[src/rtl/j1_dbus_arbiter.sv]
// Data-RAM arbiter: the J1 core data bus has absolute priority, and a host port
// (loader/DMA) is served in strobe-free cycles. Includes a stall counter and a protocol monitor.
module j1_dbus_arbiter #(
    parameter int RAM_AW = 15,
    parameter int CNT_W  = 16
) (
    input  logic              clk,
    input  logic              reset,
    input  logic [15:0]       c_adr,
    input  logic              c_re,
    input  logic              c_we,
    input  logic [15:0]       c_dat_w,
    output logic [15:0]       c_dat_r,
    input  logic              h_valid,
    output logic              h_ready,
    input  logic              h_we,
    input  logic [15:0]       h_adr,
    input  logic [15:0]       h_dat_w,
    output logic              h_done,
    output logic [15:0]       h_dat_r,
    output logic [RAM_AW-1:0] m_adr,
    output logic              m_re,
    output logic              m_we,
    output logic [15:0]       m_dat_w,
    input  logic [15:0]       m_dat_r,
    output logic [CNT_W-1:0]  stall_cnt,
    input  logic              stall_clr,
    output logic              proto_err
);

    typedef enum logic [1:0] {
        IDLE = 2'd0,
        PEND = 2'd1,
        DONE = 2'd2
    } state_t;

    state_t              state_r;
    state_t              state_s;
    logic                core_stb_s;
    logic                accept_s;
    logic                issue_s;
    logic                h_we_r;
    logic [RAM_AW-1:0]   h_adr_r;
    logic [15:0]         h_dat_w_r;
    logic                h_rd_q;
    logic [RAM_AW-1:0]   m_adr_hold_r;
    logic [15:0]         m_dat_w_hold_r;
    logic                prev_stb_r;
    logic [CNT_W-1:0]    stall_cnt_r;
    logic                proto_err_r;
    logic                unused_adr_s;

    function automatic logic [CNT_W-1:0] sat_inc(input logic [CNT_W-1:0] v);
        if (v == {CNT_W{1'b1}}) begin
            sat_inc = v;
        end else begin
            sat_inc = v + {{(CNT_W-1){1'b0}}, 1'b1};
        end
    endfunction

    assign core_stb_s   = c_re | c_we;
    assign h_ready      = (state_r != PEND);
    assign accept_s     = h_valid & h_ready;
    assign issue_s      = (state_r == PEND) & ~core_stb_s;
    assign c_dat_r      = m_dat_r;
    assign stall_cnt    = stall_cnt_r;
    assign proto_err    = proto_err_r;
    // Upper address bits beyond the RAM are intentionally dropped.
    assign unused_adr_s = ^{c_adr, h_adr};

    // Next-state logic, RAM port steering and host completion outputs
    always_comb begin
        state_s = state_r;
        m_re    = 1'b0;
        m_we    = 1'b0;
        m_adr   = m_adr_hold_r;
        m_dat_w = m_dat_w_hold_r;
        h_done  = 1'b0;
        h_dat_r = 16'h0000;
        case (state_r)
            IDLE: begin
                if (accept_s) begin
                    state_s = PEND;
                end else begin
                    state_s = IDLE;
                end
            end
            PEND: begin
                if (issue_s) begin
                    state_s = DONE;
                end else begin
                    state_s = PEND;
                end
            end
            DONE: begin
                h_done = 1'b1;
                if (h_rd_q) begin
                    h_dat_r = m_dat_r;
                end else begin
                    h_dat_r = 16'h0000;
                end
                if (accept_s) begin
                    state_s = PEND;
                end else begin
                    state_s = IDLE;
                end
            end
            default: begin
                state_s = IDLE;
            end
        endcase
        if (core_stb_s) begin
            m_adr   = c_adr[RAM_AW-1:0];
            m_re    = c_re;
            m_we    = c_we;
            m_dat_w = c_dat_w;
        end else if (issue_s) begin
            m_adr   = h_adr_r;
            m_re    = ~h_we_r;
            m_we    = h_we_r;
            m_dat_w = h_dat_w_r;
        end else begin
            m_re    = 1'b0;
            m_we    = 1'b0;
        end
    end

    // State register
    always_ff @(posedge clk or posedge reset) begin
        if (reset) begin
            state_r <= IDLE;
        end else begin
            state_r <= state_s;
        end
    end

    // Capture an accepted host request; remember whether the issued access was a read
    always_ff @(posedge clk or posedge reset) begin
        if (reset) begin
            h_we_r    <= 1'b0;
            h_adr_r   <= {RAM_AW{1'b0}};
            h_dat_w_r <= 16'h0000;
            h_rd_q    <= 1'b0;
        end else begin
            if (accept_s) begin
                h_we_r    <= h_we;
                h_adr_r   <= h_adr[RAM_AW-1:0];
                h_dat_w_r <= h_dat_w;
            end
            if (issue_s) begin
                h_rd_q <= ~h_we_r;
            end
        end
    end

    // Idle RAM port keeps presenting the last address/data instead of toggling
    always_ff @(posedge clk or posedge reset) begin
        if (reset) begin
            m_adr_hold_r   <= {RAM_AW{1'b0}};
            m_dat_w_hold_r <= 16'h0000;
        end else if (m_re | m_we) begin
            m_adr_hold_r   <= m_adr;
            m_dat_w_hold_r <= m_dat_w;
        end
    end

    // Contention counter: counts cycles a pending host request loses to the core
    always_ff @(posedge clk or posedge reset) begin
        if (reset) begin
            stall_cnt_r <= {CNT_W{1'b0}};
        end else if (stall_clr) begin
            stall_cnt_r <= {CNT_W{1'b0}};
        end else if ((state_r == PEND) && core_stb_s) begin
            stall_cnt_r <= sat_inc(stall_cnt_r);
        end
    end

    // Sticky monitor for core strobe rules (exclusive strobes, mandatory gap cycle)
    always_ff @(posedge clk or posedge reset) begin
        if (reset) begin
            prev_stb_r  <= 1'b0;
            proto_err_r <= 1'b0;
        end else begin
            prev_stb_r <= core_stb_s;
            if ((c_re & c_we) | (core_stb_s & prev_stb_r)) begin
                proto_err_r <= 1'b1;
            end
        end
    end

endmodule

[config.mk]
export PLATFORM = ihp-sg13g2
export DESIGN_NAME = j1_dbus_arbiter
export DESIGN_NICKNAME = d
export VERILOG_FILES = /design/src/rtl/j1_dbus_arbiter.sv
export SDC_FILE = /design/constraint.sdc
export NUM_CORES = 1
export LEC_CHECK = 0
export BUFFER_PORTS_ARGS = -buffer_cell sg13g2_buf_2
export CAP_MARGIN = 30
export CORE_MARGIN = 20
export CORE_UTILIZATION = 46
export CTS_CLUSTER_DIAMETER = 120
export DETAILED_ROUTE_END_ITERATION = 6
export GPL_TIMING_DRIVEN = 1
export HOLD_SLACK_MARGIN = 0.1
export PLACE_DENSITY = 0.84
export SETUP_SLACK_MARGIN = 0.3
export SYNTH_ARGS = -nofsm -noshare
export SYNTH_HDL_FRONTEND = slang
export SYNTH_SLANG_ARGS = --single-unit
export TNS_END_PERCENT = 5
[constraint.sdc]
create_clock -name clk -period 1.61 [get_ports clk]
set_input_delay 0 -clock clk [delete_from_list [all_inputs] [get_ports clk]]
set_output_delay 0 -clock clk [all_outputs]
set_load 0.05 [all_outputs]
# --- Word level (Yosys, flattened, before mapping) ---
# Cells that the tools add are included.
totals:
  ff_bits: 84
  input_bits: 87
  output_inout_bits: 84
  word_cells: 47
classes:
  n_addsub: 1
  eq_ne: 5
  n_mux: 17
  bitwise_logic: 9
  reduce_logical: 5
ops:
  columns: ["op", "n"]
  rows:
  - ["$mux W16", 7]
  - ["$mux W15", 2]
  - ["$add A16 B1 Y16 const B", 1]
  - ["$eq A16 B16 Y1 const B", 1]
  - ["$mux W1", 6]
  - ["$and A1 B1 Y1", 4]
  - ["$pmux W2 S2", 1]
  - ["$or A1 B1 Y1", 3]
  - ["$eq A2 B1 Y1 const B", 1]
  - ["$eq A2 B2 Y1 const B", 1]
  - ["$logic_not A2 Y1", 1]
  - ["$mux W2", 1]
  - ["$ne A2 B1 Y1 const B", 1]
  - ["$ne A2 B2 Y1 const B", 1]
  - ["$not A1 Y1", 2]
  - ["$reduce_and A2 Y1", 1]
  - ["$reduce_bool A2 Y1", 1]
  - ["$reduce_or A2 Y1", 1]
  - ["$logic_and A1 B1 Y1", 1]

# --- Depth between registers and ports, before layout ---
# Gate-level depths: netlist of the first run.
logic_depth:
  word_depth: 6
  mapped_depth: 7
  mapped_depth_nobuf: 5

# --- Worst setup path after synthesis of the first run ---
# OpenSTA, ideal clock, no wires.
synth_path:
  path_kind: "reg2reg"
  start: "register stall_cnt_r[1], in the netlist stall_cnt[1]"
  end: "register stall_cnt_r[12], in the netlist stall_cnt[12]"
  setup_ps: 122
  arrival_time_ps: 1148
  required_ps: 1488
  path_slack_ps: 340
  path_stages_with_launch: 7
  path_buffers: 2
  synth_period_minus_slack_ps: 1270
  path_cell_list: "dfrbpq_1 -> and4_1 -> buf_2 -> nand4_1 -> buf_4 -> nor4_2 -> mux2_1"
synth_via:
  elab_chain_cells: 4
  word_cells_on_any_way: 7
  classes_between: "add/sub: 1; eq/ne: 2; mux: 3; reduce/logical: 1"
synth_rtl:
  columns: ["item", "line_no", "rtl"]
  rows:
  - ["from (decl)", "49", "logic [CNT_W-1:0] stall_cnt_r;"]
  - ["from (signal assigned)", "170", "stall_cnt_r <= {CNT_W{1'b0}};"]
  - ["from (signal assigned)", "172", "stall_cnt_r <= {CNT_W{1'b0}};"]
  - ["from (signal assigned)", "174", "stall_cnt_r <= sat_inc(stall_cnt_r);"]
  - ["$add A16 B1 Y16", "57", "sat_inc = v + {{(CNT_W-1){1'b0}}, 1'b1};"]
  - ["$mux W16", "54", "if (v == {CNT_W{1'b1}}) begin"]
  - ["$mux W16", "173", "end else if ((state_r == PEND) && core_stb_s) begin"]
  - ["$mux W16", "171", "end else if (stall_clr) begin"]
# Several ways; a longest one is shown, not always the timed one. The select of a mux whose other input is x is not followed.
# A chain may end at the register's enable or synchronous reset.

# --- Final worst setup path of the first run ---
layout_path:
  start: "register state_r[0]"
  end: "output port m_adr[1]"
layout_via:
  elab_chain_cells: 4
layout_rtl:
  columns: ["item", "line_no", "rtl"]
  rows:
  - ["from (decl)", "37", "state_t state_r;"]
  - ["from (signal assigned)", "133", "state_r <= state_s;"]
  - ["$eq A2 B1 Y1", "64", "assign issue_s = (state_r == PEND) & ~core_stb_s;"]
  - ["$and A1 B1 Y1", "64", null]
  - ["$mux W15", "117", "end else if (issue_s) begin"]
  - ["$mux W15", "112", "if (core_stb_s) begin"]
  - ["to (decl)", "21", "output logic [RAM_AW-1:0] m_adr,"]
# No other way between the ends.

==> results of run 1 <==
## worst max path at each step
stage,end,from,slack [ns],cells past startpoint
3_5_place_dp,h_adr_r[4],state_r[0],0.26,5
3_3_place_gp,h_adr_r[10],state_r[0],0.35,5
6_report,m_adr[1],state_r[0],0.25,6
4_1_cts,h_dat_r[5],state_r[1],0.20,6
2_1_floorplan,stall_cnt[12],stall_cnt[1],0.34,6
5_1_grt,m_adr[1],state_r[0],0.18,6
## registers in the layout, summed over array words and instances, names as in the netlist
signal / cells
proto_err: 1
prev_stb_r: 1
h_adr_r: 15
m_adr_hold_r: 15
h_rd_q: 1
h_we_r: 1
h_dat_w_r: 16
m_dat_w_hold_r: 16
stall_cnt: 16
state_r: 2
## timing repair
action / CTS / global route
setup endpoints to repair: 55 / 52
hold buffers: 69 / 0
setup buffers: 4 / 2
hold endpoints to repair: 86 / 0
cloned: 0 / 0
pin swaps: 0 / 1
resized for setup: 11 / 27
## area by class of cell
cell class / count / area, um2
fillers: 695 / 5060
flip-flops and latches: 84 / 4120
multi-input cells: 235 / 3390
repair buffers: 287 / 3200
clock buffers: 17 / 392
clock inverters: 12 / 65.3
inverters: 10 / 59.9
## power by group
part | internal, W | switching, W | total [W]
registers | 0.00349 | 0.000171 | 0.00366
clock network | 0.000770 | 0.000544 | 0.00131
logic | 0.00106 | 0.000962 | 0.00202
total | 0.00532 | 0.00168 | 0.00700
## per-layer routing
metal   share of wire  vias up  global-route usage
Metal5        0.00096        -                   0
Metal4          0.033        3             0.00425
Metal3           0.35       81               0.110
Metal2           0.62     1713               0.265
Metal1              -     1898                   -
## cells in the mapped netlist (3+ instances only)
library cell and n:
nor2b_1 10, nand2_1 7, o21ai_1 4, mux2_1 130, nand4_1 5, buf_2 10
nor4_2 4, dfrbpq_1 84, nand3_1 4, nor2_1 12, a21oi_1 12, nor3_1 13
inv_1 9, and2_1 19, and4_1 3, buf_1 26
## critical path, cell delays in order, from the launching register on
cell,delay (ns)
dfrbpq_2,0.20
nor2b_2,0.16
buf_8,0.11
buf_8,0.08
mux2_1,0.18
mux2_1,0.14
buf_2,0.15
## per-stage QoR
stage / cell area [um2] / cells
6_report: 11200 / 645
5_1_grt: 11200 / 645
3_5_place_dp: 9400 / 541
4_1_cts: 11100 / 643
2_1_floorplan: 7890 / 368
3_3_place_gp: 9400 / 541
## cell families after synthesis
logic type,after synthesis,share of synthesized area
AO/OA/AOI/OAI,18,0.0219
multiplexers,130,0.299
buffers and inverters,49,0.0492
flip-flops,84,0.522
AND/OR/NAND/NOR,87,0.108
==> impl_metrics.py, run 1 <==
metrics = {
    "die": {
        "pin_count": 171,
        "rows": 33,
        "start_util": 0.484,
        "die_x_um": 171,
        "design.die.area_um2": 29200,
        "taps": 0,
        "die_h_um": 171,
        "core_area_um2": 16300,
    },
    "placed_design": {
        "portBuffers": 168,
        "gp_congestion": 0.512,
        "dp_hpwl_um": 14400,
        "post-place-ws_ns": 0.263,
    },
    "synthesis": {
        "netlist_area_um2": 7890,
        "syn_avg_cell_area_um2": 21.4,
        "syn_nets": 455,
        "synth-seq-area-share": 0.522,
        "ys_top_cells_by_area": "dfrbpq_1 52%, mux2_1 30%, buf_1 2.4%, and2_1 2.2%, nor3_1 1.5%",
        "synth_cell_types": 28,
        "synth_top_cell_by_area": "dfrbpq_1",
        "ys_ff_latch": 84,
        "postSynthCellCount": 368,
        "yosysWarnings": 1,
        "netlist.area_leader.share": 0.522,
        "synth_ff_type": "dfrbpq_1",
    },
    "sta": {
        "drv_fanout": 1,
        "report.final.hold_viol_count": 0,
        "worstMarginPinSlew_ns": 0.298,
        "timing.slew.headroom": 0.881,
        "min_period_over_period": 0.842,
        "min_period_ns": 1.36,
        "rsz0062_at_grt": "true",
        "fin_skew_ns": 0.00333,
        "setup_tns_ns": 0,
        "max_freq_mhz": 737,
        "setup_ws_ns": 0.254,
        "slew_viol_final": 0,
        "whs_ns": 0.142,
        "finalSetupViolCount": 0,
    },
    "power": {
        "p_leak_nw": 426,
        "vdd_drop_max_mv": 5.55,
        "power_w": 0.00700,
        "powerDensity_nw_per_um2": 624,
    },
    "clocking": {
        "clock_latency_ns": 0.33,
        "clk_pin_slew_worst_paths_ns": 0.03,
        "cts_num_sinks": 84,
        "clockBufferDepth": 2,
        "cts_buffers": 17,
        "cts-root-buf": "buf_4",
        "cts_tree": "built",
        "htreeDepth": 4,
    },
    "global_route": {
        "antenna_found_initial": 0,
        "grt_first_pass_wirelength_um": 29100,
        "track_usage": 0.0900,
        "grt_max_degree": 17,
        "grt_pass1_vias": 3886,
        "gr-total-overflow": 0,
    },
    "finish": {
        "fin_nets": 722,
        "drive_above_1_share": 0.321,
        "diodes": 0,
        "fin_util": 0.689,
        "syn2layout_area_growth_pct": 42.3,
        "layout_commonest_cell": "buf_2",
        "mostFrequentLayoutCells": "156 x buf_2, 130 x mux2_1, 83 x dfrbpq_1, 69 x dlygate4sd3_1, 39 x buf_1",
    },
    "worst_setup_path": {
        "worstSetupPathType": "reg -> out",
        "rr_endpoint": "stall_cnt[12]",
        "cp.arrival_ns": 1.36,
        "worst-path-max-fanout": 8,
        "crit-reg2reg-launch": "state_r[0]",
        "endpoint_kind": "primary output",
        "worstPathRequired_ns": 1.61,
        "r2r_cells": 7,
        "cp-start-kind": "flip-flop",
        "rrSetupSlack_ns": 0.31,
    },
    "drt": {
        "dr_wl_metal4_um": 656,
        "drt_pre_antenna_iters": 4,
        "ant_nets": 0,
        "wl_metal2_um": 12300,
        "wire_per_inst_um": 30.8,
        "drt_iter0_drc": 210,
        "dr_total_vias": 3695,
        "drc_errors": 0,
        "drt-total-wl_um": 19900,
        "metal3WireLength_um": 6900,
        "vias_per_cell": 5.73,
    },
    "run": {
        "maxCapViolCount": 0,
    },
    "worst_hold_path": {
        "min_to": "state_r[0]",
        "min_path_cells": 4,
        "min_path_type": "in -> reg",
        "hp-start": "c_we",
    },
    "outcome": {
        "run_status": "finished, violations left",
        "failed_checks": "max-fanout violations",
    },
}
(Power assumes the default switching activity.)
==> run 2: changes to the inputs <==
--- a/config.mk
+++ b/config.mk
@@ -8,12 +8,12 @@
 export BUFFER_PORTS_ARGS = -buffer_cell sg13g2_buf_2
 export CAP_MARGIN = 30
 export CORE_MARGIN = 20
-export CORE_UTILIZATION = 46
+export CORE_UTILIZATION = 51
 export CTS_CLUSTER_DIAMETER = 120
 export DETAILED_ROUTE_END_ITERATION = 6
 export GPL_TIMING_DRIVEN = 1
 export HOLD_SLACK_MARGIN = 0.1
-export PLACE_DENSITY = 0.84
+export PLACE_DENSITY = 0.88
 export SETUP_SLACK_MARGIN = 0.3
 export SYNTH_ARGS = -nofsm -noshare
 export SYNTH_HDL_FRONTEND = slang
==> constraint.sdc (replaced) <==
create_clock -name clk -period 1.3 [get_ports clk]
set_input_delay 0 -clock clk [delete_from_list [all_inputs] [get_ports clk]]
set_output_delay 0 -clock clk [all_outputs]
set_load 0.05 [all_outputs]
==> impl_metrics.py, run 2 (synthesis results as in run 1) <==
metrics = {
    "sta": {
        "worstMarginPinSlew_ns": 0.360,
        "min_period_over_period": 1.00,
        "timing.slew.headroom": 0.856,
        "finalSetupViolCount": 1,
        "drv_fanout": 1,
        "setup_ws_ns": -0.00435,
        "rsz0062_at_grt": "true",
        "max_freq_mhz": 767,
        "min_period_ns": 1.30,
        "slew_viol_final": 0,
        "fin_skew_ns": 0.00359,
        "report.final.hold_viol_count": 0,
    },
    "power": {
        "p_leak_nw": 323,
        "power_w": 0.00925,
        "vdd_drop_max_mv": 13.9,
        "powerDensity_nw_per_um2": 761,
    },
    "finish": {
        "fin_util": 0.811,
        "mostFrequentLayoutCells": "128 x mux2_1, 128 x buf_2, 78 x dfrbpq_1, 69 x dlygate4sd3_1, 56 x buf_8",
        "stdcell_count": 666,
        "drive_above_1_share": 0.363,
        "syn2layout_area_growth_pct": 54.0,
        "diodes": 0,
        "fin_nets": 743,
    },
    "drt": {
        "drt_iter0_drc": 266,
        "ant_nets": 0,
        "wl_metal2_um": 13700,
        "drt-total-wl_um": 22300,
        "drc_errors": 0,
        "wire_per_inst_um": 33.4,
        "metal3WireLength_um": 7390,
        "dr_total_vias": 3973,
        "vias_per_cell": 5.97,
        "dr_wl_metal4_um": 1190,
        "drt_pre_antenna_iters": 4,
    },
    "clocking": {
        "clockBufferDepth": 2,
        "htreeDepth": 4,
        "clk_pin_slew_worst_paths_ns": 0.03,
        "cts-root-buf": "buf_4",
        "clock_latency_ns": 0.33,
        "cts_tree": "built",
        "cts_num_sinks": 84,
        "cts_buffers": 17,
    },
    "global_route": {
        "grt_first_pass_wirelength_um": 32600,
        "gr-total-overflow": 0,
        "grt_pass1_vias": 4029,
        "grt_max_degree": 17,
        "track_usage": 0.111,
        "antenna_found_initial": 0,
    },
    "worst_setup_path": {
        "slowest_stage": "dfrbpq_2",
        "worst-path-max-fanout": 8,
        "cp_top_family": "multiplexers",
        "cp-start-kind": "flip-flop",
        "path_cells": "nor2b_2 > buf_8 > buf_16 > mux2_1 > mux2_1 > buf_8",
        "cp.arrival_ns": 1.30,
        "crit_path_max_incr_delay_ns": 0.19,
        "worstPathRequired_ns": 1.30,
        "worstSetupPathType": "reg -> out",
        "r2r_cells": 7,
        "path_buf_inv": 3,
        "endpoint_kind": "primary output",
        "worst-path-stages": 6,
    },
    "worst_hold_path": {
        "min_path_cells": 4,
        "min_path_type": "in -> reg",
    },
    "die": {
        "die_x_um": 164,
        "rows": 32,
        "core_area_um2": 15000,
        "pin_count": 171,
        "design.die.area_um2": 27000,
        "die_h_um": 164,
        "start_util": 0.526,
        "taps": 0,
    },
    "placed_design": {
        "gp_congestion": 0.511,
        "place_inst": 557,
        "dp_hpwl_um": 14400,
        "post-place-ws_ns": 0.0536,
        "portBuffers": 168,
    },
    "run": {
        "maxCapViolCount": 0,
    },
    "outcome": {
        "failed_checks": "max-fanout violations, negative setup slack",
        "run_status": "finished, violations left",
    },
}
==> run 2: routing by layer <==
| metal | vias to the layer above | global-route usage | share of wire |
|---|---|---|---|
| Metal1 | 1930 | - | - |
| Metal2 | 1905 | 0.340 | 0.61 |
| Metal3 | 138 | 0.124 | 0.33 |
| Metal4 | 0 | 0.00699 | 0.054 |
| Metal5 | - | 0 | 0 |
==> run 2: per-stage QoR <==
stage               cell area [um2]  hold WS, ns   TNS, ns
floorplan                      7890       0.0994         0
global placement               9570        0.192         0
detailed placement             9580        0.193         0
CTS                           12100        0.160  -0.00676
global route                  12100        0.188     -1.19
finish                        12100        0.189  -0.00435
==> run 2: path summary, 6_finish.rpt <==
kind | to | slack [ns] | start
worst max-delay path | m_adr[14] | -0.004 | state_r[0]
worst min-delay path | m_dat_w_hold_r[10] | 0.19 | c_re
worst max register to register | stall_cnt[14] | 0.03 | state_r[0]
worst min register to register | proto_err | 0.28 | proto_err
max in group asynchronous | h_adr_r[14] | 0.40 | reset
min in group asynchronous | stall_cnt[1] | 0.31 | reset
==> run 2: cell type report <==
cell class | instances | area, um2
Clock inverter | 12 | 65.3
Inverter | 10 | 59.9
Clock buffer | 17 | 392
Timing Repair Buffer | 308 | 4020
Sequential cell | 84 | 4130
Multi-Input combinational cell | 235 | 3480
Fill cell | 479 | 2830
==> run 2: worst register-to-register path, stage delays in order, from the launching register on <==
cell	delay [ns]
dfrbpq_2	0.19
nor2b_2	0.14
buf_2	0.12
buf_8	0.08
buf_1	0.08
and4_2	0.24
nand3b_1	0.11
a221oi_1	0.16
==> run 2: where the power goes <==
part           total (W)  internal (W)  switching (W)
combinational    0.00302       0.00168        0.00134
clock            0.00167      0.000954       0.000713
sequential       0.00456       0.00432       0.000230
==> run 2: timing repair <==
action | in CTS | in global routing
pin swaps | 28 | 7
setup endpoints to repair | 121 | 89
setup buffers | 9 | 2
gates resized for setup | 134 | 7
hold endpoints to repair | 90 | 0
hold buffers | 69 | 0
==> run 3: changes to the inputs <==
--- a/config.mk
+++ b/config.mk
@@ -5,7 +5,7 @@
 export SDC_FILE = /design/constraint.sdc
 export NUM_CORES = 1
 export LEC_CHECK = 0
-export BUFFER_PORTS_ARGS = -buffer_cell sg13g2_buf_2
+export BUFFER_PORTS_ARGS = -buffer_cell sg13g2_buf_4
 export CAP_MARGIN = 30
 export CORE_MARGIN = 20
 export CORE_UTILIZATION = 51
==> impl_metrics.py, run 3 (synthesis results as in run 1) <==
metrics = {
    "sta": {
        "min_period_over_period": 1.08,
        "slew_viol_final": 0,
        "report.final.hold_viol_count": 0,
        "drv_fanout": 1,
        "rsz0062_at_grt": "true",
        "fin_skew_ns": 0.00739,
        "timing.slew.headroom": 0.857,
        "finalSetupViolCount": 29,
        "min_period_ns": 1.40,
        "worstMarginPinSlew_ns": 0.358,
        "max_freq_mhz": 715,
        "setup_ws_ns": -0.0996,
    },
    "worst_setup_path": {
        "crit-reg2reg-launch": "state_r[0]",
        "cp.arrival_ns": 1.40,
        "cp-start-kind": "flip-flop",
        "r2r_cells": 6,
        "endpoint_kind": "primary output",
        "setup.worst_path.start": "state_r[0]",
        "worst-path-max-fanout": 7,
        "worstPathRequired_ns": 1.30,
        "worstSetupPathType": "reg -> out",
    },
    "worst_hold_path": {
        "hp-start": "c_re",
        "min_path_cells": 4,
        "min_path_type": "in -> reg",
    },
    "drt": {
        "metal3WireLength_um": 7420,
        "vias_per_cell": 5.85,
        "dr_total_vias": 3831,
        "drt_pre_antenna_iters": 4,
        "drt_iter0_drc": 332,
        "top_layer": "Metal4",
        "dr_wl_metal4_um": 393,
        "drc_errors": 0,
        "ant_nets": 0,
        "drt-total-wl_um": 21400,
        "wl_metal2_um": 13600,
        "wire_per_inst_um": 32.7,
    },
    "placed_design": {
        "place_inst": 546,
        "dp_hpwl_um": 14600,
        "portBuffers": 168,
        "gp_congestion": 0.512,
        "dpl_cell_area_um2": 10400,
        "post-place-ws_ns": 0.0631,
    },
    "die": {
        "design.die.area_um2": 27000,
        "taps": 0,
        "core_area_um2": 15000,
        "rows": 32,
        "pin_count": 171,
        "die_x_um": 164,
        "start_util": 0.526,
        "die_h_um": 164,
    },
    "clocking": {
        "cts_tree": "built",
        "clock_latency_ns": 0.33,
        "cts_num_sinks": 84,
        "htreeDepth": 4,
        "clk_pin_slew_worst_paths_ns": 0.04,
        "cts_buffers": 17,
        "cts-root-buf": "buf_4",
        "clockBufferDepth": 2,
    },
    "finish": {
        "postLayoutCellArea_um2": 12400,
        "fin_nets": 732,
        "drive_above_1_share": 0.357,
        "layout_commonest_cell": "buf_4",
        "diodes": 0,
        "stdcell_count": 655,
        "mostFrequentLayoutCells": "165 x buf_4, 129 x mux2_1, 76 x dfrbpq_1, 70 x dlygate4sd3_1, 34 x buf_1",
        "syn2layout_area_growth_pct": 57.3,
    },
    "power": {
        "power_w": 0.00920,
        "powerDensity_nw_per_um2": 742,
        "p_leak_nw": 315,
        "vdd_drop_max_mv": 14.6,
    },
    "outcome": {
        "run_status": "finished, violations left",
        "failed_checks": "max-fanout violations, negative setup slack",
    },
    "global_route": {
        "grt_max_degree": 17,
        "track_usage": 0.108,
        "gr-total-overflow": 0,
        "grt_first_pass_wirelength_um": 31800,
        "antenna_found_initial": 0,
        "grt_pass1_vias": 4038,
    },
    "run": {
        "maxCapViolCount": 0,
    },
}
## run 3: cell count changes in the layout (fill, tap and decap cells not counted), sizes merged
cell	previous run	this run
buf	256	244
dlygate4sd3	69	70
## run 3: worst paths after layout
| check | end | slack [ns] |
|---|---|---|
| setup / recovery | m_adr[4] | -0.1 |
| hold / removal | m_adr_hold_r[8] | 0.15 |
| setup reg to reg | stall_cnt[14] | 0.04 |
| hold reg to reg | h_rd_q | 0.31 |
| max in group asynchronous | h_dat_w_r[7] | 0.46 |
| min in group asynchronous | h_rd_q | 0.47 |
## run 3: repair_timing
| item | 4_1_cts | 5_1_grt |
|---|---|---|
| pin swaps | 12 | 12 |
| setup buffers | 8 | 2 |
| resized for setup | 40 | 16 |
| hold endpoints to repair | 99 | 0 |
| hold buffers | 70 | 0 |
| setup endpoints to repair | 125 | 130 |
## run 3: critical path, stage by stage (launching register included)
cell and delay, ns:
dfrbpq_2 0.20, nor2b_2 0.16, buf_2 0.12, buf_8 0.08, buf_8 0.08, mux2_1 0.18, mux2_1 0.14, buf_4 0.11
## run 3: metrics by stage
step | utilization | hold slack, ns | TNS [ns]
detailed placement | 0.692 | 0.160 | 0
global placement | 0.692 | 0.159 | 0
floorplan | - | 0.0994 | 0
finish | 0.828 | 0.146 | -1.55
CTS | 0.818 | 0.106 | -1.21
global route | 0.828 | 0.148 | -3.81
## run 3: layout make-up
cell class                      instances  area [um2]
Timing Repair Buffer                  297        4340
Sequential cell                        84        4130
Multi-Input combinational cell        235        3420
Fill cell                             462        2570
Clock buffer                           17         392
Clock inverter                         12        65.3
Inverter                               10        58.1
## run 3: per-layer routing
metal	global-route usage	vias up
Metal1	-	1915
Metal2	0.326	1824
Metal3	0.130	92
Metal4	0	0
Metal5	0	-
## run 3: report_power, final
| part | internal (W) | switching, W | total (W) |
|---|---|---|---|
| Sequential | 0.00432 | 0.000227 | 0.00455 |
| Clock | 0.000955 | 0.000710 | 0.00166 |
| Combinational | 0.00168 | 0.00131 | 0.00299 |
| Total | 0.00696 | 0.00224 | 0.00920 |
